**config.mk**
```make
export PLATFORM = asap7
export DESIGN_NAME = disk_proj_writer
export DESIGN_NICKNAME = d
export VERILOG_FILES = /design/src/rtl/disk_proj_writer.sv
export SDC_FILE = /design/constraint.sdc
export NUM_CORES = 1
export LEC_CHECK = 0
export ABC_AREA = 1
export BUFFER_PORTS_ARGS = -buffer_cell BUFx4_ASAP7_75t_R
export CAP_MARGIN = 20
export CORE_MARGIN = 2
export CORE_UTILIZATION = 56
export CORNER = BC
export DETAILED_ROUTE_END_ITERATION = 16
export GPL_TIMING_DRIVEN = 0
export PLACE_DENSITY_LB_ADDON = 0.15
export RECOVER_POWER = 50
export SYNTH_ARGS = -nofsm -noshare
export SYNTH_HDL_FRONTEND = slang
export SYNTH_SLANG_ARGS = --single-unit
export TNS_END_PERCENT = 100
```
**constraint.sdc**
```tcl
# times in ps, capacitances in fF
create_clock -name clk -period 390 [get_ports clk]
set_clock_uncertainty 5 [all_clocks]
set_input_delay 19.5 -clock clk [delete_from_list [all_inputs] [get_ports clk]]
set_output_delay 19.5 -clock clk [all_outputs]
set_load 5 [all_outputs]
```
**src/rtl/disk_proj_writer.sv**
```systemverilog
// disk_proj_writer: two-stage register path between the disk projection
// calculator and the three disk projection memories (own, minus, plus).
// Each projection is tagged with its tracklet index. Each destination keeps
// a per-event write counter, and the counter forms the paged write address.
module disk_proj_writer #(
    parameter int IDX_BITS   = 7,
    parameter int DEPTH_BITS = 6,
    parameter int PAGE_BITS  = 3
) (
    input  logic                            clk,
    input  logic                            reset_n,
    input  logic                            start,
    input  logic [PAGE_BITS-1:0]            bx_in,
    input  logic signed [13:0]              phiD,
    input  logic [11:0]                     rD,
    input  logic                            valid_proj,
    input  logic                            valid_projMinus,
    input  logic                            valid_projPlus,
    input  logic [IDX_BITS-1:0]             trk_idx,
    output logic                            wr_en_own,
    output logic                            wr_en_minus,
    output logic                            wr_en_plus,
    output logic [PAGE_BITS+DEPTH_BITS-1:0] wr_addr_own,
    output logic [PAGE_BITS+DEPTH_BITS-1:0] wr_addr_minus,
    output logic [PAGE_BITS+DEPTH_BITS-1:0] wr_addr_plus,
    output logic [IDX_BITS+25:0]            wr_data,
    output logic                            nproj_valid,
    output logic [DEPTH_BITS:0]             nproj_own,
    output logic [DEPTH_BITS:0]             nproj_minus,
    output logic [DEPTH_BITS:0]             nproj_plus,
    output logic                            overflow,
    output logic                            multi_err
);

    localparam int CW = DEPTH_BITS + 1;
    // A counter equal to FULL_C means the destination page is full.
    localparam logic [CW-1:0] FULL_C = {1'b1, {DEPTH_BITS{1'b0}}};
    localparam logic [CW-1:0] ONE_C  = {{(CW-1){1'b0}}, 1'b1};

    // True when more than one destination strobe is set.
    function automatic logic multi_hot(input logic [2:0] v);
        return (v[0] & v[1]) | (v[0] & v[2]) | (v[1] & v[2]);
    endfunction

    logic signed [13:0]    phi1_r;
    logic [11:0]           rd1_r;
    logic [IDX_BITS-1:0]   idx1_r;
    logic                  vown1_r, vminus1_r, vplus1_r;
    logic                  start1_r;
    logic [PAGE_BITS-1:0]  bx1_r;

    logic [PAGE_BITS-1:0]  page_r;
    logic [CW-1:0]         cnt_own_r, cnt_minus_r, cnt_plus_r;

    logic [PAGE_BITS-1:0]  page_s;
    logic [CW-1:0]         base_own_s, base_minus_s, base_plus_s;
    logic [CW-1:0]         cnt_own_s, cnt_minus_s, cnt_plus_s;
    logic                  wen_own_s, wen_minus_s, wen_plus_s;
    logic                  drop_s;

    // Stage 1: capture the projection, strobes and event-boundary marker.
    always_ff @(posedge clk or negedge reset_n) begin
        if (!reset_n) begin
            phi1_r    <= 14'sd0;
            rd1_r     <= 12'd0;
            idx1_r    <= '0;
            vown1_r   <= 1'b0;
            vminus1_r <= 1'b0;
            vplus1_r  <= 1'b0;
            start1_r  <= 1'b0;
            bx1_r     <= '0;
        end else begin
            phi1_r    <= phiD;
            rd1_r     <= rD;
            idx1_r    <= trk_idx;
            vown1_r   <= valid_proj;
            vminus1_r <= valid_projMinus;
            vplus1_r  <= valid_projPlus;
            start1_r  <= start;
            bx1_r     <= bx_in;
        end
    end

    // Select the destination (own > minus > plus) and compute the next counters;
    // an event boundary restarts the counters so a strobe arriving with start lands at entry 0.
    always_comb begin
        page_s       = page_r;
        base_own_s   = cnt_own_r;
        base_minus_s = cnt_minus_r;
        base_plus_s  = cnt_plus_r;
        if (start1_r) begin
            page_s       = bx1_r;
            base_own_s   = '0;
            base_minus_s = '0;
            base_plus_s  = '0;
        end else begin
            page_s       = page_r;
        end

        cnt_own_s   = base_own_s;
        cnt_minus_s = base_minus_s;
        cnt_plus_s  = base_plus_s;
        wen_own_s   = 1'b0;
        wen_minus_s = 1'b0;
        wen_plus_s  = 1'b0;
        drop_s      = 1'b0;

        if (vown1_r) begin
            if (base_own_s < FULL_C) begin
                wen_own_s = 1'b1;
                cnt_own_s = base_own_s + ONE_C;
            end else begin
                drop_s = 1'b1;
            end
        end else if (vminus1_r) begin
            if (base_minus_s < FULL_C) begin
                wen_minus_s = 1'b1;
                cnt_minus_s = base_minus_s + ONE_C;
            end else begin
                drop_s = 1'b1;
            end
        end else if (vplus1_r) begin
            if (base_plus_s < FULL_C) begin
                wen_plus_s = 1'b1;
                cnt_plus_s = base_plus_s + ONE_C;
            end else begin
                drop_s = 1'b1;
            end
        end else begin
            drop_s = 1'b0;
        end
    end

    // Stage 2: registered write ports, per-event counters, event report and sticky flags.
    always_ff @(posedge clk or negedge reset_n) begin
        if (!reset_n) begin
            wr_en_own     <= 1'b0;
            wr_en_minus   <= 1'b0;
            wr_en_plus    <= 1'b0;
            wr_addr_own   <= '0;
            wr_addr_minus <= '0;
            wr_addr_plus  <= '0;
            wr_data       <= '0;
            page_r        <= '0;
            cnt_own_r     <= '0;
            cnt_minus_r   <= '0;
            cnt_plus_r    <= '0;
            nproj_valid   <= 1'b0;
            nproj_own     <= '0;
            nproj_minus   <= '0;
            nproj_plus    <= '0;
            overflow      <= 1'b0;
            multi_err     <= 1'b0;
        end else begin
            wr_en_own     <= wen_own_s;
            wr_en_minus   <= wen_minus_s;
            wr_en_plus    <= wen_plus_s;
            wr_addr_own   <= {page_s, base_own_s[DEPTH_BITS-1:0]};
            wr_addr_minus <= {page_s, base_minus_s[DEPTH_BITS-1:0]};
            wr_addr_plus  <= {page_s, base_plus_s[DEPTH_BITS-1:0]};
            wr_data       <= {idx1_r, phi1_r, rd1_r};
            page_r        <= page_s;
            cnt_own_r     <= cnt_own_s;
            cnt_minus_r   <= cnt_minus_s;
            cnt_plus_r    <= cnt_plus_s;
            nproj_valid   <= start1_r;
            if (start1_r) begin
                nproj_own   <= cnt_own_r;
                nproj_minus <= cnt_minus_r;
                nproj_plus  <= cnt_plus_r;
                overflow    <= drop_s;
                multi_err   <= multi_hot({vown1_r, vminus1_r, vplus1_r});
            end else begin
                overflow    <= overflow | drop_s;
                multi_err   <= multi_err | multi_hot({vown1_r, vminus1_r, vplus1_r});
            end
        end
    end

endmodule
```
# --- Word level (Yosys, flattened, before mapping) ---
# Index checks and enable logic that the tools add are counted.
op_classes:
  magnitude_cmp: 3
  n_mux: 30
  bitwise: 7
  addsub: 3
op_table:
  columns: ["operator", "count"]
  rows:
  - ["$mux 7", 12]
  - ["$add 7x1->7 const B", 3]
  - ["$lt 7x7->1 const B", 3]
  - ["$mux 1", 17]
  - ["$or 1x1->1", 4]
  - ["$and 1x1->1", 3]
  - ["$mux 3", 1]
totals:
  out_inout_bits: 87
  elab_cells: 68
  inputBits: 42
  reg_bits: 151

# --- Depth between registers and ports, before layout ---
# Gate-level depths: netlist of run 1.
depth:
  ltp_word: 8
  ltp_mapped: 7
  mapped_depth_nobuf: 7

# --- Worst setup path before layout of run 1 ---
# OpenSTA, ideal clock, no wires.
synth_timing:
  path_kind: "flip-flop to flip-flop"
  from: "reg start1_r"
  to: "reg cnt_minus_r[3]"
  path_stages_with_launch: 7
  slack_ps: 222.7
  required_time_ps: 370.3
  t_arrival_ps: 147.6
  setup_time_ps: 14.7
  n_path_buf: 1
  period_less_slack_ps: 167.3
  path_cell_list: "DFFASRHQNx1 > BUFx6f > NAND2x2 > NOR2x2 > NAND2x2 > NOR2x1 > XOR2x2"
synth_between:
  elab_chain_len: 5
  elab_cells_between_ends: 6
  classes_between: "add/sub: 1; order compare: 1; mux: 4"
synth_lines:
  columns: ["element", "line_no", "source"]
  rows:
  - ["from (decl)", "49", "logic start1_r;"]
  - ["from (signal assigned)", "79", "start1_r <= start;"]
  - ["$mux 7 *", "91", "if (start1_r) begin"]
  - ["$add 7x1->7 / $lt 7x7->1 (equally long branches)", "118, 116", null]
  - ["$mux 7", "116", "if (base_minus_s < FULL_C) begin"]
  - ["$mux 7", "115", "end else if (vminus1_r) begin"]
  - ["$mux 7 *", "108", "if (vown1_r) begin"]
  - ["net cnt_minus_s[3]", "57", "logic [CW-1:0] cnt_own_s, cnt_minus_s, cnt_plus_s;"]
  - ["to (signal assigned)", "164", "cnt_minus_r <= cnt_minus_s;"]
  - ["to (decl)", "53", "logic [CW-1:0] cnt_own_r, cnt_minus_r, cnt_plus_r;"]
# Mark *: on every way through the listed nets, which the timed path passes. The rest lies on a longest branch.
# A chain may end at the register's enable or synchronous reset.

# --- Worst setup path in the final report of run 1 ---
layout_timing:
  from: "reg vminus1_r"
  to: "reg cnt_minus_r[3]"
layout_between:
  elab_chain_len: 2
layout_lines:
  columns: ["element", "line_no", "source"]
  rows:
  - ["from (decl)", "48", "logic vown1_r, vminus1_r, vplus1_r;"]
  - ["from (signal assigned)", "77", "vminus1_r <= valid_projMinus;"]
  - ["$mux 7", "115", null]
  - ["$mux 7", "108", null]
  - ["net cnt_minus_s[3]", "57", null]
# The timed path passes the listed nets, and every way through them passes these cells.

==> summary.txt, run 1 <==
Startpoint types: flip-flop
FILL cells: 518
Syn-to-layout area delta: 49.6%
Post-CTS sizing: 0
Post-synth top flop: DFFASRHQNx1
Post-place instance area: 99.6 µm²
DRT Wirelength: 1770 µm
Area contributors post-synth: DFFASRHQNx1, INVx1, NOR2x1
Clock sink count: 142
Top cell type's share of synthesized area: 69.2%
Seq/Total Area, Yosys: 69.2%
M2 WL: 526 µm
Synth unique cells: 32
Clock Latency Late Sink: 61 ps
Antenna cells: 0
Fin area: 116 µm²
Asr flop ratio synth: 100%
Largest net degree at the start of global routing: 143
Total CTS buffers: 17
Reg-to-reg endpoint: cnt_minus_r[3]
Iteration-0 DRC Markers: 154
Clk root buf: BUFx4
DR vias/cell: 5.47
Largest registers: wr_data (33), phi1_r (14), rd1_r (12)
Yosys reg bits: 142
M4 routed WL: 216 µm
Hold Vio Cnt, Final: 0
Global route overflow: 0
Fin Setup TNS: 0 ps
Slew margin rel.: -60.9%
RSZ-0062 raised after global routing: false
Power per cell area: 9840 nW/µm²
Initial Utilization: 57.2%
TritonCTS clock tree: done
Proportion of layout cells with a drive suffix above 1: 41.3%
Seq. cell area: 53.8 µm²
NumNets Final: 936
Most flops, register: wr_data
P_leak: 52.7 nW
Ports: 129
Htree depth: 4
Pre-Repair DR Iteration Count: 4
Placer Congestion: 0.557
Mean Syn Cell Area: 0.175 µm²
Rows: 43
Clock-pin transition on the worst setup and hold timing paths: 11 ps
Die area: 249 µm²
Reg2Reg Depth: 6
Crit path arrival time: 223 ps
Routed len/inst: 1.79 µm
Vias: 5424
Final Max Tran Viols: 143
Max cap viols: 1
Port Buffer Count: 128
Req. time, crit path: 431 ps
Detail Route Antenna Nets: 0
Vias in the first global route: 5417
Crit Reg-Reg Startpoint: vminus1_r
Synthesized area: 77.8 µm²
CORE AREA: 136 µm²
Hold Crit Class: in2reg
Clock period minus final worst setup slack: 182 ps
Worst-path fanout max: 5
Failing checks: max-capacitance violations, max-slew violations
Hold path cells: 5
Area leader, netlist: DFFASRHQNx1
Detailed-route DRC error count: 0
Total GRT Usage: 8.83%
Hold Crit Start: bx_in[2]
M3 WL: 939 µm
Final Cycle Share: 46.6%
Die height: 15.8 µm
Warnings from Yosys: 1
First-pass GRT wire length: 2750 µm
FMAX: 5500 MHz
Worst-margin pin slew: 515 ps
Crit end category: flip-flop
Die W: 15.8 µm
Status: complete, but fails checks
Peak VDD IR: 5140 µV
DP HPWL: 1080 µm
Worst min-delay path endpoint: bx1_r[2]
Final setup viols: 0
Longest Clk Path Bufs: 2
R2R Setup Slk: 208 ps
Mapped Cells: 445
Max FFs per register: 33
CP Class: reg2reg
Area of the multi-input gates: 15.9 µm²
## power by group
part           leakage, nW  switching [W]  internal, W
registers             15.8      0.0000114     0.000412
clock network         4.71       0.000202     0.000344
logic                 32.2      0.0000954    0.0000800
## critical path, stage by stage (launching register included)
cell and delay [ps]:
DFFASRHQNx1 54, INVx1 16, NAND2x1 18, NOR2x2 20, NAND2x2 16, NOR2x1 10
XOR2x2 24
## how the worst max path moves through the flow
stage,startpoint,end
finish,vminus1_r,cnt_minus_r[3]
global placement,vminus1_r,cnt_minus_r[3]
global route,vminus1_r,cnt_minus_r[3]
CTS,vminus1_r,cnt_minus_r[3]
floorplan,start1_r,cnt_minus_r[3]
detailed placement,vminus1_r,cnt_minus_r[3]
## cell families (layout without fill, tap and decap cells)
kind of cell              count (synthesis)  in the layout  synth area share (%)
AOI/OAI and AO/OA                        39             39                  4.87
xor gates and xnor gates                 11             11                  2.34
buffers and inverters                   159            478                  10.4
DFF                                     142            142                  69.2
other                                     1            142                0.0562
and+or+nand+nor                          93             93                  13.2
## stage by stage
step / utilization (%) / instances / setup slack [ps] / hold WS [ps] / power (W)
3_5_place_dp: 73.2 / 800 / 213 / 20.8 / 0.000567
6_report: 85.6 / 991 / 208 / 5.26 / 0.00115
3_3_place_gp: 73.2 / 800 / 215 / 20.8 / 0.000565
5_1_grt: 85.6 / 991 / 204 / 3.47 / 0.00117
2_1_floorplan: - / 586 / 223 / -2.40 / 0.000506
4_1_cts: 85.5 / 990 / 211 / 3.61 / 0.00114
## final cells by class
| type | count | area share, % |
|---|---|---|
| inverters | 143 | 5.45 |
| repair buffers | 289 | 21.3 |
| well taps | 86 | 2.15 |
| tie cells | 142 | 5.34 |
| clock inverters | 4 | 0.250 |
| clock buffers | 26 | 4.17 |
| flip-flops and latches | 142 | 46.2 |
| plain buffers | 16 | 1.50 |
| multi-input cells | 143 | 13.6 |
## timing repair
action,4_1_cts,5_1_grt
endpoints found under the hold margin,40,7
setup buffers,0,0
hold buffers,160,1
## metal layers
layer / up-vias / GRT usage [%] / part of all wire (%)
M1: 1985 / - / -
M2: 2928 / 16.2 / 30
M3: 409 / 19.6 / 53
M4: 102 / 4.03 / 12
M5: 0 / 3.30 / 5.2
M6: 0 / 0 / 0
M7: - / 0 / 0
## cell usage in the layout, fill, tap and decap left out, types with 12 or more instances in the layout
master	instances
BUFx4	128
INVx1	139
NOR2x2	12
NOR2x1	43
NAND2x1	16
AO21x1	26
DFFASRHQNx1	142
BUFx10	16
BUFx2	174
TIEHIx1	142
## cell usage after synthesis, types with 2 or more instances
cell type,instances
AND2x2,3
AND3x1,2
AO21x1,26
AOI21x1,2
BUFx12f,2
BUFx2,10
BUFx6f,2
DFFASRHQNx1,142
INVx1,139
INVx2,3
NAND2x1,16
NAND2x2,4
NAND3x1,6
NAND3x2,2
NOR2x1,43
NOR2x2,12
OA21x2,3
OAI21x1,6
OR2x2,2
XNOR2x1,3
XOR2x2,6
(Power assumes the default switching activity.)
==> run 2: changes to the inputs <==
--- a/config.mk
+++ b/config.mk
@@ -9,7 +9,7 @@
 export BUFFER_PORTS_ARGS = -buffer_cell BUFx4_ASAP7_75t_R
 export CAP_MARGIN = 20
 export CORE_MARGIN = 2
-export CORE_UTILIZATION = 56
+export CORE_UTILIZATION = 50
 export CORNER = BC
 export DETAILED_ROUTE_END_ITERATION = 16
 export GPL_TIMING_DRIVEN = 0
==> constraint.sdc (replaced) <==
# times in ps, capacitances in fF
create_clock -name clk -period 160 [get_ports clk]
set_clock_uncertainty 5 [all_clocks]
set_input_delay 8 -clock clk [delete_from_list [all_inputs] [get_ports clk]]
set_output_delay 8 -clock clk [all_outputs]
set_load 5 [all_outputs]
==> run 2 against run 1 <==
Against the previous run: the run ends with negative hold slack, max-capacitance violations, max-slew violations, negative setup slack unresolved; largest power group unchanged; clock-buffer cell count shrank 8; highest routed layer unchanged; critical path type unchanged; setup slack lost 220 ps; sequential share of layout area shrank 2.5 points; sequential cell count is the same; die area grew 8.9%; sequential power grew 140%; cell count grew 6.3%.
==> summary.txt, run 2 (synthesis gave the netlist of run 1 again) <==
P_leak: 57.5 nW (+9.1%)
Fin area: 123 µm² (+5.6%)
CP delay by family, top: flip-flops
DP HPWL: 1050 µm (-2.6%)
CORE AREA: 151 µm² (+11%)
Peak VDD IR: 9420 µV (+83%)
RSZ-0062 raised after global routing: true
NumNets Final: 992 (+6.0%)
TritonCTS clock tree: done
Vias: 5494 (+1.3%)
Clock period minus final worst setup slack: 173 ps (-9.30 ps)
Final setup margin: -12.5 ps (-221 ps)
Ports: 129 (unchanged)
Final setup viols: 30 (+30)
Area of the multi-input gates: 16.8 µm² (+5.6%)
First-pass GRT wire length: 2600 µm (-5.3%)
Most flops, register: wr_data
CP Class: reg2reg
Worst path bufs/invs: 2 (+1)
Commonest non-fill, non-tap cell in the layout: BUFx2
Max cap viols: 1 (unchanged)
Crit path arrival time: 213 ps (-9 ps)
Iteration-0 DRC Markers: 200 (+30%)
Largest net degree at the start of global routing: 143 (unchanged)
Placed Cells: 804 (+0.50%)
Die W: 16.5 µm (+4.4%)
Final Max Tran Viols: 129 (-9.8%)
Worst-margin pin slew: 413 ps (-102 ps)
Syn-to-layout area delta: 58.0%
Die height: 16.5 µm (+4.4%)
Req. time, crit path: 201 ps (-230 ps)
Most frequent cells in the layout: BUFx2, DFFASRHQNx1, TIEHIx1
M2 WL: 550 µm (+4.6%)
M4 routed WL: 173 µm (-20%)
Crit end category: flip-flop
FMAX: 5800 MHz (+5.4%)
Detail Route Antenna Nets: 0 (unchanged)
Crit. Startpoint: start1_r
Slew margin rel.: -29.1% (+32 points)
Proportion of layout cells with a drive suffix above 1: 46.6% (+5.3 points)
DRT Wirelength: 1750 µm (-1.6%)
Pre-Repair DR Iteration Count: 4 (unchanged)
Htree depth: 4 (unchanged)
Clk root buf: BUFx4
M3 WL: 930 µm (-0.96%)
Vias in the first global route: 5220 (-3.6%)
Post-place instance area: 99.7 µm² (+0.12%)
Clock Latency Late Sink: 62 ps (about the same)
Routed len/inst: 1.66 µm (-7.4%)
Status: complete, but fails checks
Seq. cell area: 53.8 µm² (unchanged)
Total CTS buffers: 17 (unchanged)
Detailed-route DRC error count: 0 (unchanged)
Startpoint types: flip-flop
Largest registers: wr_data (33), phi1_r (14), rd1_r (12)
Final Non-Filler Cells: 1053 (+6.3%)
Worst-path fanout max: 6 (+1)
DR vias/cell: 5.22 (-4.7%)
Slowest CP cell: DFFASRHQNx1
Total GRT Usage: 7.68% (-1.1 points)
Global route overflow: 0 (unchanged)
Port Buffer Count: 128 (unchanged)
Critical-path cell list: BUFx6f, NAND2x2, NOR2x2, BUFx6f, NAND3x2, XNOR2x1
Max FFs per register: 33 (unchanged)
Antenna cells: 0 (unchanged)
Most used cell, CP: BUFx6f
Rows: 45 (+4.7%)
Die area: 271 µm² (+8.9%)
FILL cells: 620 (+20%)
Longest Clk Path Bufs: 2 (unchanged)
Placer Congestion: 0.555 (-0.23%)
Clock-pin transition on the worst setup and hold timing paths: 13 ps (+2 ps)
Initial Utilization: 51.6% (-5.6 points)
Final Cycle Share: 108% (+61 points)
Total power: 0.00278 W (+140%)
Hold WS: -5.22 ps (-10.5 ps)
Failing checks: negative hold slack, max-capacitance violations, max-slew violations, negative setup slack
Max incr delay on CP: 53 ps (about the same)
Hold Vio Cnt, Final: 2 (+2)
Power per cell area: 22600 nW/µm² (+130%)
Crit Reg-Reg Startpoint: start1_r
Clock sink count: 142 (unchanged)
Hold Crit Class: in2async
==> run 2: cell types whose count changed in the layout (fill, tap and decap cells not counted), sizes merged <==
cell / delta
BUF: +48
CKINVDC: +3
INV: +7
==> run 2: final timing paths <==
| kind | to | slack (ps) | cells after the start |
|---|---|---|---|
| setup / recovery | cnt_minus_r[4] | -13 | 6 |
| hold / removal | wr_data[2] | -5 | 3 |
| setup reg to reg | cnt_minus_r[4] | -13 | 6 |
| hold reg to reg | wr_data[4] | 23 | 1 |
| max in group asynchronous | vown1_r | 36 | 3 |
| min in group clk | vown1_r | 5 | 6 |
==> run 2: where the power goes <==
part           switching [W]  internal, W
clock               0.000597     0.000676
combinational       0.000245     0.000231
sequential         0.0000270      0.00100
total               0.000869      0.00191
==> run 2: area by class of cell <==
| class | count | share of cell area, % |
|---|---|---|
| Sequential cell | 142 | 43.8 |
| Multi-Input combinational cell | 143 | 13.6 |
| Inverter | 143 | 5.22 |
| Tap cell | 90 | 2.13 |
| Clock inverter | 14 | 1.58 |
| Buffer | 16 | 1.75 |
| Timing Repair Buffer | 345 | 24.0 |
| Clock buffer | 18 | 2.88 |
| Tie cell | 142 | 5.05 |
==> run 2: worst register-to-register path: stages (launching register included) <==
cell	delay, ps
DFFASRHQNx1	53
BUFx6f	23
NAND2x2	12
NOR2x2	12
BUFx6f	19
NAND3x2	15
XNOR2x1	17
==> run 2: stage by stage <==
stage | util (%) | worst slack (ps) | TNS, ps
6_report | 81.5 | -12.5 | -117
5_1_grt | 81.5 | -17.1 | -280
4_1_cts | 79.5 | -9.90 | -100
3_5_place_dp | 66.1 | -18.3 | -174
3_3_place_gp | 66.1 | -17.1 | -138
2_1_floorplan | - | -6.16 | -9.58
==> run 2: timing repair <==
item                                    4_1_cts  5_1_grt
setup buffers                                13        1
pin swaps                                    13        9
gates resized for setup                      32       17
hold endpoints to repair                     58       11
hold buffers                                171       31
cloned                                        1        0
endpoints found under the setup margin       34       48
==> run 2: metal layers <==
layer	track usage, %	vias to the layer above	part of all wire [%]
M7	0	-	0
M6	0	0	0
M5	2.76	0	5.2
M4	3.33	84	9.9
M3	16.7	311	53
M2	14.7	3005	32
M1	-	2094	-
==> run 3: changes to the inputs <==
--- a/config.mk
+++ b/config.mk
@@ -8,13 +8,16 @@
 export ABC_AREA = 1
 export BUFFER_PORTS_ARGS = -buffer_cell BUFx4_ASAP7_75t_R
 export CAP_MARGIN = 20
+export CORE_ASPECT_RATIO = 0.8
 export CORE_MARGIN = 2
 export CORE_UTILIZATION = 50
 export CORNER = BC
 export DETAILED_ROUTE_END_ITERATION = 16
 export GPL_TIMING_DRIVEN = 0
+export HOLD_SLACK_MARGIN = 8.0
 export PLACE_DENSITY_LB_ADDON = 0.15
 export RECOVER_POWER = 50
+export SLEW_MARGIN = 20
 export SYNTH_ARGS = -nofsm -noshare
 export SYNTH_HDL_FRONTEND = slang
 export SYNTH_SLANG_ARGS = --single-unit
==> run 3 against run 2 <==
Against the previous run: the run ends with negative setup slack unresolved; clock-buffer cell count is 2 higher; register-to-register slack worse by 2 ps; clock power barely moved; non-clock buffer count is 54 higher; wire length up 11%; power increased by 1.7%; global-route usage is 0.36 points higher; utilization grew 2.9 points; die area up 0.22%; critical path depth stayed put; combinational power increased by 7.4%; sequential cell count unchanged; largest cell class unchanged.
==> summary.txt, run 3 (synthesis gave the netlist of run 1 again) <==
Most frequent cells in the layout: BUFx2, DFFASRHQNx1, TIEHIx1
CP delay by family, top: flip-flops
CP Class: reg2reg
Clk root buf: BUFx4
P_leak: 60.4 nW (+5.0%)
Final setup margin: -14.7 ps (-2.20 ps)
Slew margin rel.: 45.3% (+74 points)
Placer Congestion: 0.545 (-1.9%)
Max cap viols: 0 (-1)
FMAX: 5720 MHz (-1.3%)
Port Buffer Count: 128 (unchanged)
M2 WL: 615 µm (+12%)
Vias in the first global route: 5407 (+3.6%)
Worst-margin pin slew: 175 ps (-238 ps)
Rows: 40 (-11%)
Pre-CTS setup slack: -16.3 ps (+2.08 ps)
Total CTS buffers: 17 (unchanged)
Hold Vio Cnt, Final: 0 (-2)
Final Cycle Share: 109% (+1.4 points)
Hold Crit Class: in2reg
R2R Setup Slk: -15 ps (-2 ps)
Iteration-0 DRC Markers: 116 (-42%)
FILL cells: 541 (-13%)
Detailed-route DRC error count: 0 (unchanged)
Clock-pin transition on the worst setup and hold timing paths: 12 ps (about the same)
Failing checks: negative setup slack
M4 routed WL: 200 µm (+16%)
Reg2Reg Depth: 6 (unchanged)
Global route overflow: 0 (unchanged)
Crit path arrival time: 217 ps (+3 ps)
Vias: 5889 (+7.2%)
Detail Route Antenna Nets: 0 (unchanged)
Slowest CP cell: DFFASRHQNx1
Initial Utilization: 51.9% (+0.35 points)
Die area: 272 µm² (+0.22%)
TritonCTS clock tree: done
DP HPWL: 1070 µm (+1.5%)
CP Capture Point: cnt_minus_r[4]
Final setup viols: 26 (-13%)
Clock period minus final worst setup slack: 175 ps (+2.20 ps)
CORE AREA: 150 µm² (-0.68%)
Antenna cells: 0 (unchanged)
Req. time, crit path: 202 ps (about the same)
Crit. Startpoint: start1_r
Peak VDD IR: 11400 µV (+22%)
Status: complete, but fails checks
RSZ-0062 raised after global routing: true
Startpoint types: flip-flop
Total GRT Usage: 8.05% (+0.36 points)
Power per cell area: 22300 nW/µm² (-1.1%)
Most flops, register: wr_data
Reg-to-reg endpoint: cnt_minus_r[4]
Die W: 17.9 µm (+8.9%)
M3 WL: 1020 µm (+10%)
DRT Wirelength: 1930 µm (+11%)
Commonest non-fill, non-tap cell in the layout: BUFx2
Critical-path cell list: INVx4, BUFx12f, NOR2x2, AND2x4, NAND3x2, XNOR2x1
Longest Clk Path Bufs: 2 (unchanged)
Largest net degree at the start of global routing: 143 (unchanged)
Die height: 15.2 µm (-8.0%)
Ports: 129 (unchanged)
NumNets Final: 1046 (+5.4%)
Crit end category: flip-flop
Worst path bufs/invs: 2 (unchanged)
DR vias/cell: 5.37 (+3.0%)
Routed len/inst: 1.76 µm (+6.4%)
Largest registers: wr_data (33), phi1_r (14), rd1_r (12)
Worst-path fanout max: 5 (-1)
First-pass GRT wire length: 2770 µm (+6.4%)
Crit Reg-Reg Startpoint: start1_r
Proportion of layout cells with a drive suffix above 1: 49.6% (+3.0 points)
Clock Latency Late Sink: 65 ps (+2 ps)
Clock sink count: 142 (unchanged)
Max FFs per register: 33 (unchanged)
Hold WS: 14.5 ps (+19.7 ps)
Crit. path cell count: 6 (unchanged)
Max incr delay on CP: 53 ps (about the same)
Syn-to-layout area delta: 62.5%
Htree depth: 4 (unchanged)
Final Max Tran Viols: 0 (-100%)
Pre-Repair DR Iteration Count: 3 (-1)
[run 3: changes by cell type in the layout (fill, tap and decap cells not counted), moves of 2 or more]
cell    before  now
BUFx2      202  252
BUFx3       20   24
BUFx4f       4    2
BUFx6f      11   14
BUFx8        1    3
[run 3: stage by stage]
step | setup TNS, ps | instance area (µm²) | power [W] | utilization [%] | std cells
final | -181 | 126 | 0.00283 | 84.4 | 1096
after global routing | -335 | 126 | 0.00290 | 84.4 | 1096
after CTS | -107 | 119 | 0.00276 | 79.5 | 1009
after detailed placement | -170 | 99.4 | 0.00138 | 66.3 | 794
after global placement | -152 | 99.4 | 0.00138 | 66.3 | 794
after floorplan | -9.58 | 84.0 | 0.00123 | - | 586
[run 3: what timing repair did]
item | CTS | global route
hold buffers | 171 | 77
pin swaps | 13 | 9
setup buffers | 12 | 8
resized for setup | 26 | 26
setup endpoints to repair | 35 | 49
cloned | 1 | 1
endpoints found under the hold margin | 138 | 55
[run 3: final cells by class]
type / count / area [µm²] / area share, %
flip-flops and latches: 142 / 53.8 / 42.6
clock buffers: 20 / 3.89 / 3.08
well taps: 80 / 2.33 / 1.84
tie cells: 142 / 6.21 / 4.91
plain buffers: 15 / 2.03 / 1.60
clock inverters: 11 / 1.21 / 0.957
inverters: 143 / 6.42 / 5.07
multi-input cells: 143 / 16.8 / 13.3
repair buffers: 400 / 33.8 / 26.7
[run 3: power by group]
| part | switching, W | total, W | internal, W |
|---|---|---|---|
| combinational | 0.000257 | 0.000511 | 0.000253 |
| clock | 0.000569 | 0.00129 | 0.000719 |
| sequential | 0.0000278 | 0.00103 | 0.000999 |
| total | 0.000854 | 0.00283 | 0.00197 |
[run 3: how the worst min path moves through the flow]
stage	endpoint	slack, ps	start	cells past startpoint
floorplan	bx1_r[0]	-14	reset_n	0
global placement	idx1_r[5]	9	trk_idx[5]	1
detailed placement	phi1_r[11]	9	phiD[11]	1
CTS	idx1_r[2]	-32	trk_idx[2]	3
global route	phi1_r[11]	11	phiD[11]	7
finish	vminus1_r	14	valid_projMinus	7
[run 3: tightest hold or removal path, cell delays in order]
cell,delay (ps)
BUFx2,10
BUFx2,12
BUFx2,12
BUFx4,17
BUFx2,13
BUFx2,12
BUFx2,12
[run 3: routing by layer]
layer,GRT usage [%],share of wire (%),vias to the layer above
M7,0,0,-
M6,0,0,0
M5,2.87,4.9,0
M4,3.68,10,94
M3,17.2,53,399
M2,15.6,32,3192
M1,-,-,2204
